<file path="src/rtl/alu_pkg.sv">
// Shared types for the ALU issue path: op codes and the buffered issue entry.
package alu_pkg;

  localparam int unsigned ALU_WIDTH = 32;

  typedef enum logic [1:0] {
    ALU_OP0 = 2'b00,
    ALU_OP1 = 2'b01,
    ALU_OP2 = 2'b10,
    ALU_OP3 = 2'b11
  } alu_ctrl_t;

  // Default-width entry; the top redeclares the same layout at its own WIDTH.
  typedef struct packed {
    logic [ALU_WIDTH-1:0] src_a;
    logic [ALU_WIDTH-1:0] src_b;
    alu_ctrl_t            alu_ctrl;
    logic                 fwd_a;
    logic                 fwd_b;
  } issue_entry_t;

endpackage

</file>
<file path="src/rtl/issue_fifo2.sv">
// Two-entry skid FIFO for issue entries; ready/valid depend only on the registered count.
module issue_fifo2
  import alu_pkg::*;
#(
  parameter type entry_t = issue_entry_t
) (
  input  logic   clk,
  input  logic   reset_n,
  input  logic   push_valid,
  output logic   push_ready,
  input  entry_t push_data,
  output logic   pop_valid,
  input  logic   pop_ready,
  output entry_t pop_data
);

  localparam logic [1:0] DEPTH = 2'd2;

  entry_t     mem [2];
  logic       wr_ptr;
  logic       rd_ptr;
  logic [1:0] count;
  logic       push;
  logic       pop;

  assign push_ready = (count < DEPTH);
  assign pop_valid  = (count != 2'd0);
  assign pop_data   = mem[rd_ptr];
  assign push       = push_valid && push_ready;
  assign pop        = pop_valid && pop_ready;

  always_ff @(posedge clk or negedge reset_n) begin
    if (!reset_n) begin
      count  <= 2'd0;
      wr_ptr <= 1'b0;
      rd_ptr <= 1'b0;
    end else begin
      if (push) wr_ptr <= ~wr_ptr;
      if (pop)  rd_ptr <= ~rd_ptr;
      if (push && !pop)      count <= count + 2'd1;
      else if (pop && !push) count <= count - 2'd1;
    end
  end

  // Storage needs no reset: the head is only consumed while count is non-zero.
  always_ff @(posedge clk) begin
    if (push) mem[wr_ptr] <= push_data;
  end

endmodule

</file>
<file path="src/rtl/alu_issue_stage.sv">
// ALU operand issue stage: buffers decoded ops, muxes forwarded results into the
// operands and captures each issued op's result and zero flag.
module alu_issue_stage
  import alu_pkg::*;
#(
  parameter int unsigned WIDTH = 32
) (
  input  logic             clk,
  input  logic             reset_n,
  input  logic             in_valid,
  output logic             in_ready,
  input  logic [WIDTH-1:0] in_src_a,
  input  logic [WIDTH-1:0] in_src_b,
  input  logic [1:0]       in_alu_control,
  input  logic             in_fwd_a,
  input  logic             in_fwd_b,
  output logic [WIDTH-1:0] src_a,
  output logic [WIDTH-1:0] src_b,
  output logic [1:0]       ALU_Control,
  output logic             out_valid,
  input  logic             out_ready,
  input  logic [WIDTH-1:0] alu_out,
  input  logic             alu_zero,
  output logic [WIDTH-1:0] last_result,
  output logic             last_zero
);

  typedef struct packed {
    logic [WIDTH-1:0] src_a;
    logic [WIDTH-1:0] src_b;
    alu_ctrl_t        alu_ctrl;
    logic             fwd_a;
    logic             fwd_b;
  } stage_entry_t;

  stage_entry_t push_entry;
  stage_entry_t head;

  always_comb begin
    push_entry          = '0;
    push_entry.src_a    = in_src_a;
    push_entry.src_b    = in_src_b;
    push_entry.alu_ctrl = alu_ctrl_t'(in_alu_control);
    push_entry.fwd_a    = in_fwd_a;
    push_entry.fwd_b    = in_fwd_b;
  end

  issue_fifo2 #(
    .entry_t (stage_entry_t)
  ) u_fifo (
    .clk        (clk),
    .reset_n    (reset_n),
    .push_valid (in_valid),
    .push_ready (in_ready),
    .push_data  (push_entry),
    .pop_valid  (out_valid),
    .pop_ready  (out_ready),
    .pop_data   (head)
  );

  // Operand mux: forwarded operands take the result of the op popped just before the head.
  always_comb begin
    src_a       = '0;
    src_b       = '0;
    ALU_Control = 2'b00;
    if (out_valid) begin
      src_a       = head.fwd_a ? last_result : head.src_a;
      src_b       = head.fwd_b ? last_result : head.src_b;
      ALU_Control = head.alu_ctrl;
    end
  end

  always_ff @(posedge clk or negedge reset_n) begin
    if (!reset_n) begin
      last_result <= '0;
      last_zero   <= 1'b0;
    end else if (out_valid && out_ready) begin
      last_result <= alu_out;
      last_zero   <= alu_zero;
    end
  end

endmodule
</file>
<file path="config.mk">
export PLATFORM = asap7
export DESIGN_NAME = alu_issue_stage
export DESIGN_NICKNAME = d
export VERILOG_FILES = /design/src/rtl/alu_pkg.sv /design/src/rtl/issue_fifo2.sv /design/src/rtl/alu_issue_stage.sv
export SDC_FILE = /design/constraint.sdc
export NUM_CORES = 1
export LEC_CHECK = 0
export ABC_AREA = 1
export BUFFER_PORTS_ARGS = -buffer_cell BUFx2_ASAP7_75t_R
export CAP_MARGIN = 0
export CORE_ASPECT_RATIO = 1.1
export CORE_MARGIN = 1
export CORE_UTILIZATION = 40
export CORNER = BC
export DETAILED_ROUTE_END_ITERATION = 8
export PLACE_DENSITY = 0.72
export SETUP_SLACK_MARGIN = 2.0
export SLEW_MARGIN = 20
export SYNTH_ARGS = -nofsm -noshare
export SYNTH_HDL_FRONTEND = slang
export SYNTH_SLANG_ARGS = --single-unit
</file>
<file path="constraint.sdc">
# times in ps, capacitances in fF
create_clock -name clk -period 535 [get_ports clk]
set_clock_uncertainty 20 [all_clocks]
set_input_delay 53.5 -clock clk [delete_from_list [all_inputs] [get_ports clk]]
set_output_delay 53.5 -clock clk [all_outputs]
set_load 10 [all_outputs]
</file>
==> metrics, run 1 <==
outcome=finished clean; final layout net count=1760; TritonCTS Buffers=17; CORE AREA=364 µm²; CTS Sinks=173; Req. time, crit path=462 ps; Vias/cell=6.08; min-delay worst type=in2reg; final wirelength=3.32 mm; global route overflow=0; # IOs=206; Critical Path Sink=src_b[21]; most instantiated cells after synthesis=421 x NAND2x1, 233 x OAI21x1, 232 x INVx1, 136 x DFFHQNx1, 67 x AOI21x1; count of cell types in the netlist=21; final hold vios=0; area delta synth->final=25.4%; R2R Path End=u_fifo.mem[0][20]$_DFFE_PP_; CTS tree=done; Total GRT Usage=0.0931; CP most frequent cell=NAND2x1; critical path launch point type=register; total power=4170 µW; Multi-input gate area=75.7 µm²; CP max FO=72; crit path max-delay cell type=NAND2x1; Die H=22.1 µm; # DRC=0; relative slew slack=0.356; Arrival @ worst endpoint=370 ps; most common cell in the synthesized netlist=NAND2x1; TritonRoute pass-1 iters=3; HPWL Detailed=2.45 mm; Synth area leaders=DFFHQNx1 27%, NAND2x1 25%, OAI21x1 19%; Period minus WS final=444 ps; max cap viols=0; Seq. cell area=53.7 µm²; largest net degree at the start of global routing=73; leading area contributor after synthesis=DFFHQNx1; Mean Syn Cell Area=0.118 µm²; maximum VDD drop=4.90 mV; first-pass GRT wire length=5.29 mm; share of layout cells above drive strength 1=0.295; CP Cell Sequence=BUFx6f > NAND2x1 > NAND2x1 > BUFx3 > NAND2x1 > AOI21x1 > BUFx2; kind of cell adding the most delay to the critical path=buffers and inverters; Die ar.=448 µm²; vias in the first global route=10500; Fill cells=1883; Max Freq=2250 MHz; Clock transition at path regs=13 ps; H-tree levels=4; Tcrit/Tclk final=0.830; post-synthesis register bit count=173; diode count=0; Reg2Reg Launch Point=u_fifo.count[1]$_DFFE_PN0P_; Yosys top cell area share=0.270; Reg2Reg Depth=5; Post-CTS Resized=0; Main synth FF type=DFFHQNx1; CP startpoint=u_fifo.rd_ptr$_DFFE_PN0P_; Final ANT Viol Nets=0; asr flop ratio synth=0.214; Rows=74; gpl congestion=0.577; measured slew at the worst slew-check pin=206 ps; setup_tns=0 ps; crit end category=output port; P per Cell Area=22600 nW/µm²; Syn Inst Count=1239; Buffers on Ports=205; critical path's largest stage delay=53 ps; postcts setup bufs=0; Critical Path Stages=7; vias post-DR=11000; Clock Tree Buf Depth=2; later-pin clock latency in the skew report=63 ps; starting density of the core=0.404; critical path type=reg2out; Post-Syn Area=147 µm²; Final Slew Violations=0; Avg WL per Cell=1.83 µm; root buf cell=BUFx4; synth warn=1; Leakage=0.104 µW; post-synthesis sequential area ratio=0.366; Worst Path Buf+Inv=3; final setup violation count=0; setup slack, reg-to-reg=232 ps; RSZ-0062 raised after global routing=no; initial drt markers=138; Die X=20.3 µm
-- worst min path at each step --
| stage | from | end | slack [ps] | cells past startpoint |
|---|---|---|---|---|
| floorplan | reset_n | last_result[0]$_DFFE_PN0P_ | 17 | 0 |
| global placement | last_result[14]$_DFFE_PN0P_ | last_result[14]$_DFFE_PN0P_ | 18 | 1 |
| detailed placement | last_result[11]$_DFFE_PN0P_ | last_result[11]$_DFFE_PN0P_ | 18 | 1 |
| CTS | reset_n | last_result[28]$_DFFE_PN0P_ | 0.2 | 2 |
| global route | alu_out[23] | last_result[23]$_DFFE_PN0P_ | 3 | 5 |
| finish | in_valid | u_fifo.count[0]$_DFFE_PN0P_ | 6 | 4 |
-- worst reg2reg max path: stages, from the launching register on --
cell	delay [ps]
DFFASRHQNx1	68
AND2x4	35
NAND2x2	86
BUFx6f	52
NAND2x1	22
OAI21x1	7
-- kinds of logic (layout without fill, tap and decap cells) --
logic type	count (synthesis)	in the layout	synth area share
AO/OA/AOI/OAI	310	310	0.245
XOR/XNOR	2	2	0.00219
buffers and inverters	313	704	0.118
flip-flops	173	173	0.366
other	1	37	0.000298
AND/OR/NAND/NOR	440	440	0.268
-- cell type report --
type / instances / share of cell area
tie: 37 / 0.00879
clock inverter: 3 / 0.00119
timing repair buffer: 438 / 0.179
inverter: 236 / 0.0565
clock buffer: 27 / 0.0284
multi-input combinational: 752 / 0.411
tap: 148 / 0.0234
sequential: 173 / 0.292
-- cell usage in the layout, fill, tap and decap left out --
cell type / instances
BUFx24: 1
INVx2: 3
BUFx4f: 2
NAND2x1: 421
BUFx3: 15
INVx1: 232
AOI211x1: 1
NOR2x1: 5
INVx3: 4
OA21x2: 1
AND2x4: 1
TIEHIx1: 37
BUFx5: 1
XOR2x2: 2
BUFx12: 4
BUFx4: 1
OAI21x1: 233
NAND2x2: 13
BUFx6f: 7
BUFx2: 416
DFFHQNx1: 136
DFFASRHQNx1: 37
AOI21x1: 67
BUFx10: 18
AO21x1: 6
OA211x2: 2
-- registers in the layout (all words and copies together) (netlist names) --
signal         count
u_fifo.rd_ptr      1
u_fifo.wr_ptr      1
u_fifo.count       2
last_result       32
last_zero          1
u_fifo.mem       136
-- layer usage --
metal,wire [µm],vias up,GRT usage
M1,-,4520,-
M2,1270,5865,0.206
M3,1640,555,0.195
M4,318,98,0.0291
M5,86,0,0.0214
M6,0,0,0
M7,0,-,0
-- metrics by stage --
stage,setup slack (ps),util,hold slack (ps),std cells,cell area (µm²)
after floorplan,243,-,16.6,1275,148
after global placement,163,0.448,17.7,1573,163
after detailed placement,159,0.448,18.1,1573,163
after CTS,87.2,0.505,0.234,1811,184
after global routing,72.6,0.506,2.93,1814,184
final,91.1,0.506,5.80,1814,184
-- power breakdown --
| group | internal (µW) | total, µW | switching [µW] |
|---|---|---|---|
| sequential | 909 | 1020 | 108 |
| clock | 273 | 457 | 183 |
| combinational | 761 | 2690 | 1930 |
-- timing repair --
action	4_1_cts	5_1_grt
endpoints found under the hold margin	209	4
endpoints found under the setup margin	0	0
hold buffers	208	1
Power figures use the tool's default switching activity.
==> inputs of run 2 (changes only) <==
- ABC_AREA: 1 -> 0
- PLACE_DENSITY: 0.72 -> 0.73
- clock period: 535 -> 430 ps (I/O delays scaled with it)
==> metrics, run 2 <==
outcome=finished clean; # DRC=0 (unchanged); max reg flops=136 (unchanged); final wirelength=3.14 mm (-5.5%); most common cell in the synthesized netlist=NOR2x1; Clock transition at path regs=16 ps (+3 ps); max cap viols=0 (unchanged); asr flop ratio synth=0.214 (unchanged); M2 Use GR=0.210 (+0.00332); crit end category=output port; vias in the first global route=9616 (-8.6%); relative slew slack=0.341 (-0.0153); Avg WL per Cell=1.89 µm (+3.3%); CP max FO=31 (-57%); Mean Syn Cell Area=0.126 µm² (+6.4%); later-pin clock latency in the skew report=62 ps (about the same); Main synth FF type=DFFHQNx1; leading area contributor after synthesis=DFFHQNx1; vias post-DR=10400 (-6.1%); gpl congestion=0.537 (-6.9%); Arrival @ worst endpoint=326 ps (-45 ps); Clock Tree Buf Depth=2 (unchanged); setup slack, reg-to-reg=130 ps (-102 ps); initial drt markers=205 (+49%); count of cell types in the netlist=23 (+9.5%); CORE AREA=300 µm² (-18%); synth warn=1 (unchanged); starting density of the core=0.407 (+0.00309); global route overflow=0 (unchanged); Max Freq=2570 MHz; Die H=20.3 µm (-8.0%); critical path launch point type=register; CTS Sinks=173 (unchanged); # IOs=206 (unchanged); share of layout cells above drive strength 1=0.486 (+0.191); Buffers on Ports=205 (unchanged); TritonCTS Buffers=17 (unchanged); Die ar.=379 µm² (-15%); critical path type=reg2out; Synth area leaders=DFFHQNx1 33%, NOR2x1 14%, AO21x1 12%; H-tree levels=4 (unchanged); setup_tns=0 ps (unchanged); Reg2Reg Depth=6 (+1); Rows=67 (-9.5%); area delta synth->final=38.2%; largest net degree at the start of global routing=89 (+22%); CTS tree=done; post-synthesis sequential area ratio=0.440 (+0.0743); diode count=0 (unchanged); first-pass GRT wire length=4.68 mm (-12%); R2R Path End=u_fifo.mem[1][43]$_DFFE_PP_; Final ANT Viol Nets=0 (unchanged); Post-Syn Area=122 µm² (-17%); Die X=18.6 µm (-8.0%); Tcrit/Tclk final=0.904; Period minus WS final=389 ps; Largest Register=u_fifo.mem; Reg2Reg Launch Point=u_fifo.count[1]$_DFFE_PN0P_; placed insts=1282 (-18%); Yosys top cell area share=0.325 (+0.0549); Post-CTS Resized=0 (unchanged); most instantiated cells after synthesis=199 x NOR2x1, 169 x AO21x1, 136 x DFFHQNx1, 101 x INVx1, 70 x NAND2x1; final layout net count=1617 (-8.1%); Syn Inst Count=968 (-22%); measured slew at the worst slew-check pin=211 ps (+4.91 ps); commonest cells after routing, fill and taps aside=551 x BUFx2, 199 x NOR2x1, 167 x AO21x1, 136 x DFFHQNx1, 101 x INVx1; final hold vios=0 (unchanged); Hold Crit Depth=4 (unchanged); Req. time, crit path=367 ps (-95 ps); RSZ-0062 raised after global routing=no; HPWL Detailed=2.05 mm (-17%); Total GRT Usage=0.0966 (+0.00345); M3 Usage GRT=0.202 (+0.00626); Cell Count, Final, Fillers Out=1659 (-8.5%); most common cell after layout, fill and taps aside=BUFx2; most used routing layer=M2; post-synthesis register bit count=173 (unchanged); final setup violation count=0 (unchanged); min-delay src=in_src_a[0]; Final Slew Violations=0 (unchanged); Vias/cell=6.25 (+2.7%); TritonRoute pass-1 iters=4 (+1); M4 GRT Util=0.0322 (+0.00307); biggest regs=u_fifo.mem: 136 flops, last_result: 32 flops, u_fifo.count: 2 flops; min-delay worst type=in2reg; hold endpoint=u_fifo.mem[0][36]$_DFFE_PP_; root buf cell=BUFx4; postcts setup bufs=0 (unchanged)
==> run 2: cell type report <==
cell class              instances  area, µm²
inverters                     102       4.49
tie cells                      37       1.62
multi-input cells             615       57.4
flip-flops and latches        173       53.7
repair buffers                566       41.8
clock buffers                  23       4.58
clock inverters                 9       1.08
well taps                     134       3.91
fillers                      1445        131
==> run 2: worst max-delay path by stage <==
| stage | from | end | slack [ps] |
|---|---|---|---|
| 5_1_grt | u_fifo.rd_ptr$_DFFE_PN0P_ | src_a[31] | 32 |
| 4_1_cts | u_fifo.rd_ptr$_DFFE_PN0P_ | src_a[1] | 51 |
| 2_1_floorplan | u_fifo.count[1]$_DFFE_PN0P_ | src_b[22] | 159 |
| 3_3_place_gp | u_fifo.rd_ptr$_DFFE_PN0P_ | src_a[5] | 125 |
| 6_report | u_fifo.rd_ptr$_DFFE_PN0P_ | src_a[31] | 41 |
| 3_5_place_dp | u_fifo.rd_ptr$_DFFE_PN0P_ | src_a[1] | 123 |
==> run 2: cells by family after synthesis <==
group | synth area share
AND/OR/NAND/NOR | 0.221
AO/OA/AOI/OAI | 0.245
buffers and inverters | 0.0910
flip-flops | 0.440
XOR/XNOR | 0.00263
other | 0.000359
==> run 2: critical path: stages, from the launching register on <==
cell and delay [ps]:
DFFASRHQNx1 67, AND2x2 27, AO21x2 33, BUFx6f 25, OA211x2 43, OA21x2 18
BUFx2 25
==> run 2: timing repair <==
item                                   4_1_cts  5_1_grt
hold buffers                               265       80
endpoints found under the hold margin      209       77
setup endpoints to repair                    0        0
==> run 2: stage by stage <==
| step | setup slack [ps] | util | cell area [µm²] | hold slack, ps |
|---|---|---|---|---|
| after floorplan | 159 | - | 124 | 6.10 |
| after global placement | 125 | 0.459 | 138 | 15.6 |
| after detailed placement | 123 | 0.459 | 138 | 16.3 |
| after CTS | 51.1 | 0.543 | 163 | -25.5 |
| after global routing | 32.4 | 0.562 | 169 | 0.122 |
| final | 41.4 | 0.562 | 169 | 1.60 |
==> run 2: routing by layer <==
layer,part of all wire,routed length [µm]
M4,0.11,356
M7,0,0
M6,0,0
M3,0.50,1580
M5,0.032,99
M2,0.35,1100
Power of run 2 is left out: the tool's default activity adds up to more than one toggle a clock period on the data nets, which glitch-free logic cannot reach.
==> inputs of run 3 (changes only) <==
- PLACE_DENSITY: 0.73 -> 0.63
==> metrics, run 3 (synthesis gave the netlist of run 2 again) <==
outcome=finished clean; Final Slew Violations=0 (unchanged); CORE AREA=300 µm² (unchanged); HPWL Detailed=2.01 mm (-1.8%); Arrival @ worst endpoint=320 ps (-6 ps); crit path max-delay cell type=DFFASRHQNx1; final wirelength=3.06 mm (-2.4%); CP max FO=20 (-35%); critical path's largest stage delay=66 ps (about the same); TritonCTS Buffers=17 (unchanged); CTS Sinks=173 (unchanged); final layout net count=1617 (unchanged); CTS Hold Bufs=263 (-0.75%); root buf cell=BUFx4; share of layout cells above drive strength 1=0.485 (-0.00133); RSZ-0062 raised after global routing=no; starting density of the core=0.407 (unchanged); biggest regs=u_fifo.mem: 136 flops, last_result: 32 flops, u_fifo.count: 2 flops; area delta synth->final=37.8%; TritonRoute pass-1 iters=4 (unchanged); critical path type=reg2out; vias in the first global route=9397 (-2.3%); max cap viols=0 (unchanged); Avg WL per Cell=1.85 µm (-2.2%); Period minus WS final=383 ps (-5.51 ps); Clock transition at path regs=15 ps (about the same); largest net degree at the start of global routing=128 (+44%); # IOs=206 (unchanged); Post-CTS Resized=0 (unchanged); final hold vios=0 (unchanged); most common cell after layout, fill and taps aside=BUFx2; CP Cell Sequence=AND2x2 > AO21x2 > BUFx3 > OA211x2 > OA21x2 > BUFx2; CTS tree=done; Req. time, crit path=367 ps (about the same); min-delay worst type=in2reg; Max Freq=2610 MHz (+1.4%); measured slew at the worst slew-check pin=242 ps (+31.4 ps); Rows=67 (unchanged); Clock Tree Buf Depth=2 (unchanged); gpl congestion=0.540 (+0.52%); Total GRT Usage=0.0949 (-0.00173); postcts setup bufs=0 (unchanged); Worst Path Buf+Inv=2 (unchanged); relative slew slack=0.243 (-0.0982); Tcrit/Tclk final=0.891 (-0.0128); max reg flops=136 (unchanged); first-pass GRT wire length=4.58 mm (-2.0%); H-tree levels=4 (unchanged); vias post-DR=10200 (-2.1%); Largest Register=u_fifo.mem; later-pin clock latency in the skew report=62 ps (about the same); Die H=20.3 µm (unchanged); Die X=18.6 µm (unchanged); diode count=0 (unchanged); global route overflow=0 (unchanged); Final ANT Viol Nets=0 (unchanged); Die ar.=379 µm² (unchanged); final setup violation count=0 (unchanged); Vias/cell=6.13 (-2.0%); commonest cells after routing, fill and taps aside=557 x BUFx2, 199 x NOR2x1, 167 x AO21x1, 136 x DFFHQNx1, 102 x INVx1; critical path launch point type=register; initial drt markers=170 (-17%); # DRC=0 (unchanged); Buffers on Ports=205 (unchanged); kind of cell adding the most delay to the critical path=compound AO/OA/AOI/OAI gates; crit end category=output port; setup_tns=0 ps (unchanged)
[run 3: cell count changes in the layout (fill, tap and decap cells not counted)]
cell	before	now
INVx3	4	6
BUFx4f	2	0
INVx6	2	0
BUFx12	2	1
INVx5	3	0
BUFx2	551	557
CKINVDCx5p33	1	0
INVx1	101	102
BUFx24	1	2
BUFx3	10	7
[run 3: layer usage]
layer | track usage | up-vias | wire, µm | part of all wire
M6 | 0 | 0 | 0 | 0
M4 | 0.0362 | 92 | 300 | 0.098
M3 | 0.198 | 511 | 1550 | 0.51
M5 | 0.0206 | 0 | 77 | 0.025
M2 | 0.207 | 5355 | 1140 | 0.37
M1 | - | 4193 | - | -
M7 | 0 | - | 0 | 0
[run 3: worst register-to-register path, stage delays in order (launching register included)]
cell and delay, ps:
DFFASRHQNx1 72, NAND2x2 62, NAND2x1 76, BUFx3 39, AO21x1 30
[run 3: cell type report]
type / instances / area [µm²]
clock buffer: 24 / 4.77
clock inverter: 6 / 0.408
fill: 1605 / 132
inverter: 102 / 4.49
multi-input combinational: 615 / 57.4
sequential: 173 / 53.7
tap: 134 / 3.91
tie: 37 / 1.62
timing repair buffer: 566 / 41.8
[run 3: through the flow]
stage | instance area (µm²) | utilization | instances | setup slack [ps] | hold slack [ps]
after floorplan | 124 | - | 1004 | 159 | 6.10
after global placement | 137 | 0.458 | 1279 | 121 | 14.8
after detailed placement | 137 | 0.458 | 1279 | 121 | 15.3
after CTS | 162 | 0.540 | 1572 | 50.3 | -25.7
after global routing | 168 | 0.560 | 1657 | 35.4 | 0.294
final | 168 | 0.560 | 1657 | 46.9 | 1.59
[run 3: final timing paths]
check	start	end	slack (ps)	cells after the start
setup reg to reg	u_fifo.count[1]$_DFFE_PN0P_	last_result[11]$_DFFE_PN0P_	117	4
setup / recovery	u_fifo.rd_ptr$_DFFE_PN0P_	src_a[15]	47	6
hold / removal	in_fwd_a	u_fifo.mem[1][1]$_DFFE_PP_	2	5
hold reg to reg	u_fifo.mem[1][0]$_DFFE_PP_	u_fifo.mem[1][0]$_DFFE_PP_	15	1
min in group asynchronous	reset_n	last_result[19]$_DFFE_PN0P_	7	4
max in group asynchronous	reset_n	u_fifo.count[1]$_DFFE_PN0P_	324	5
Power of run 3 is left out for the same reason.
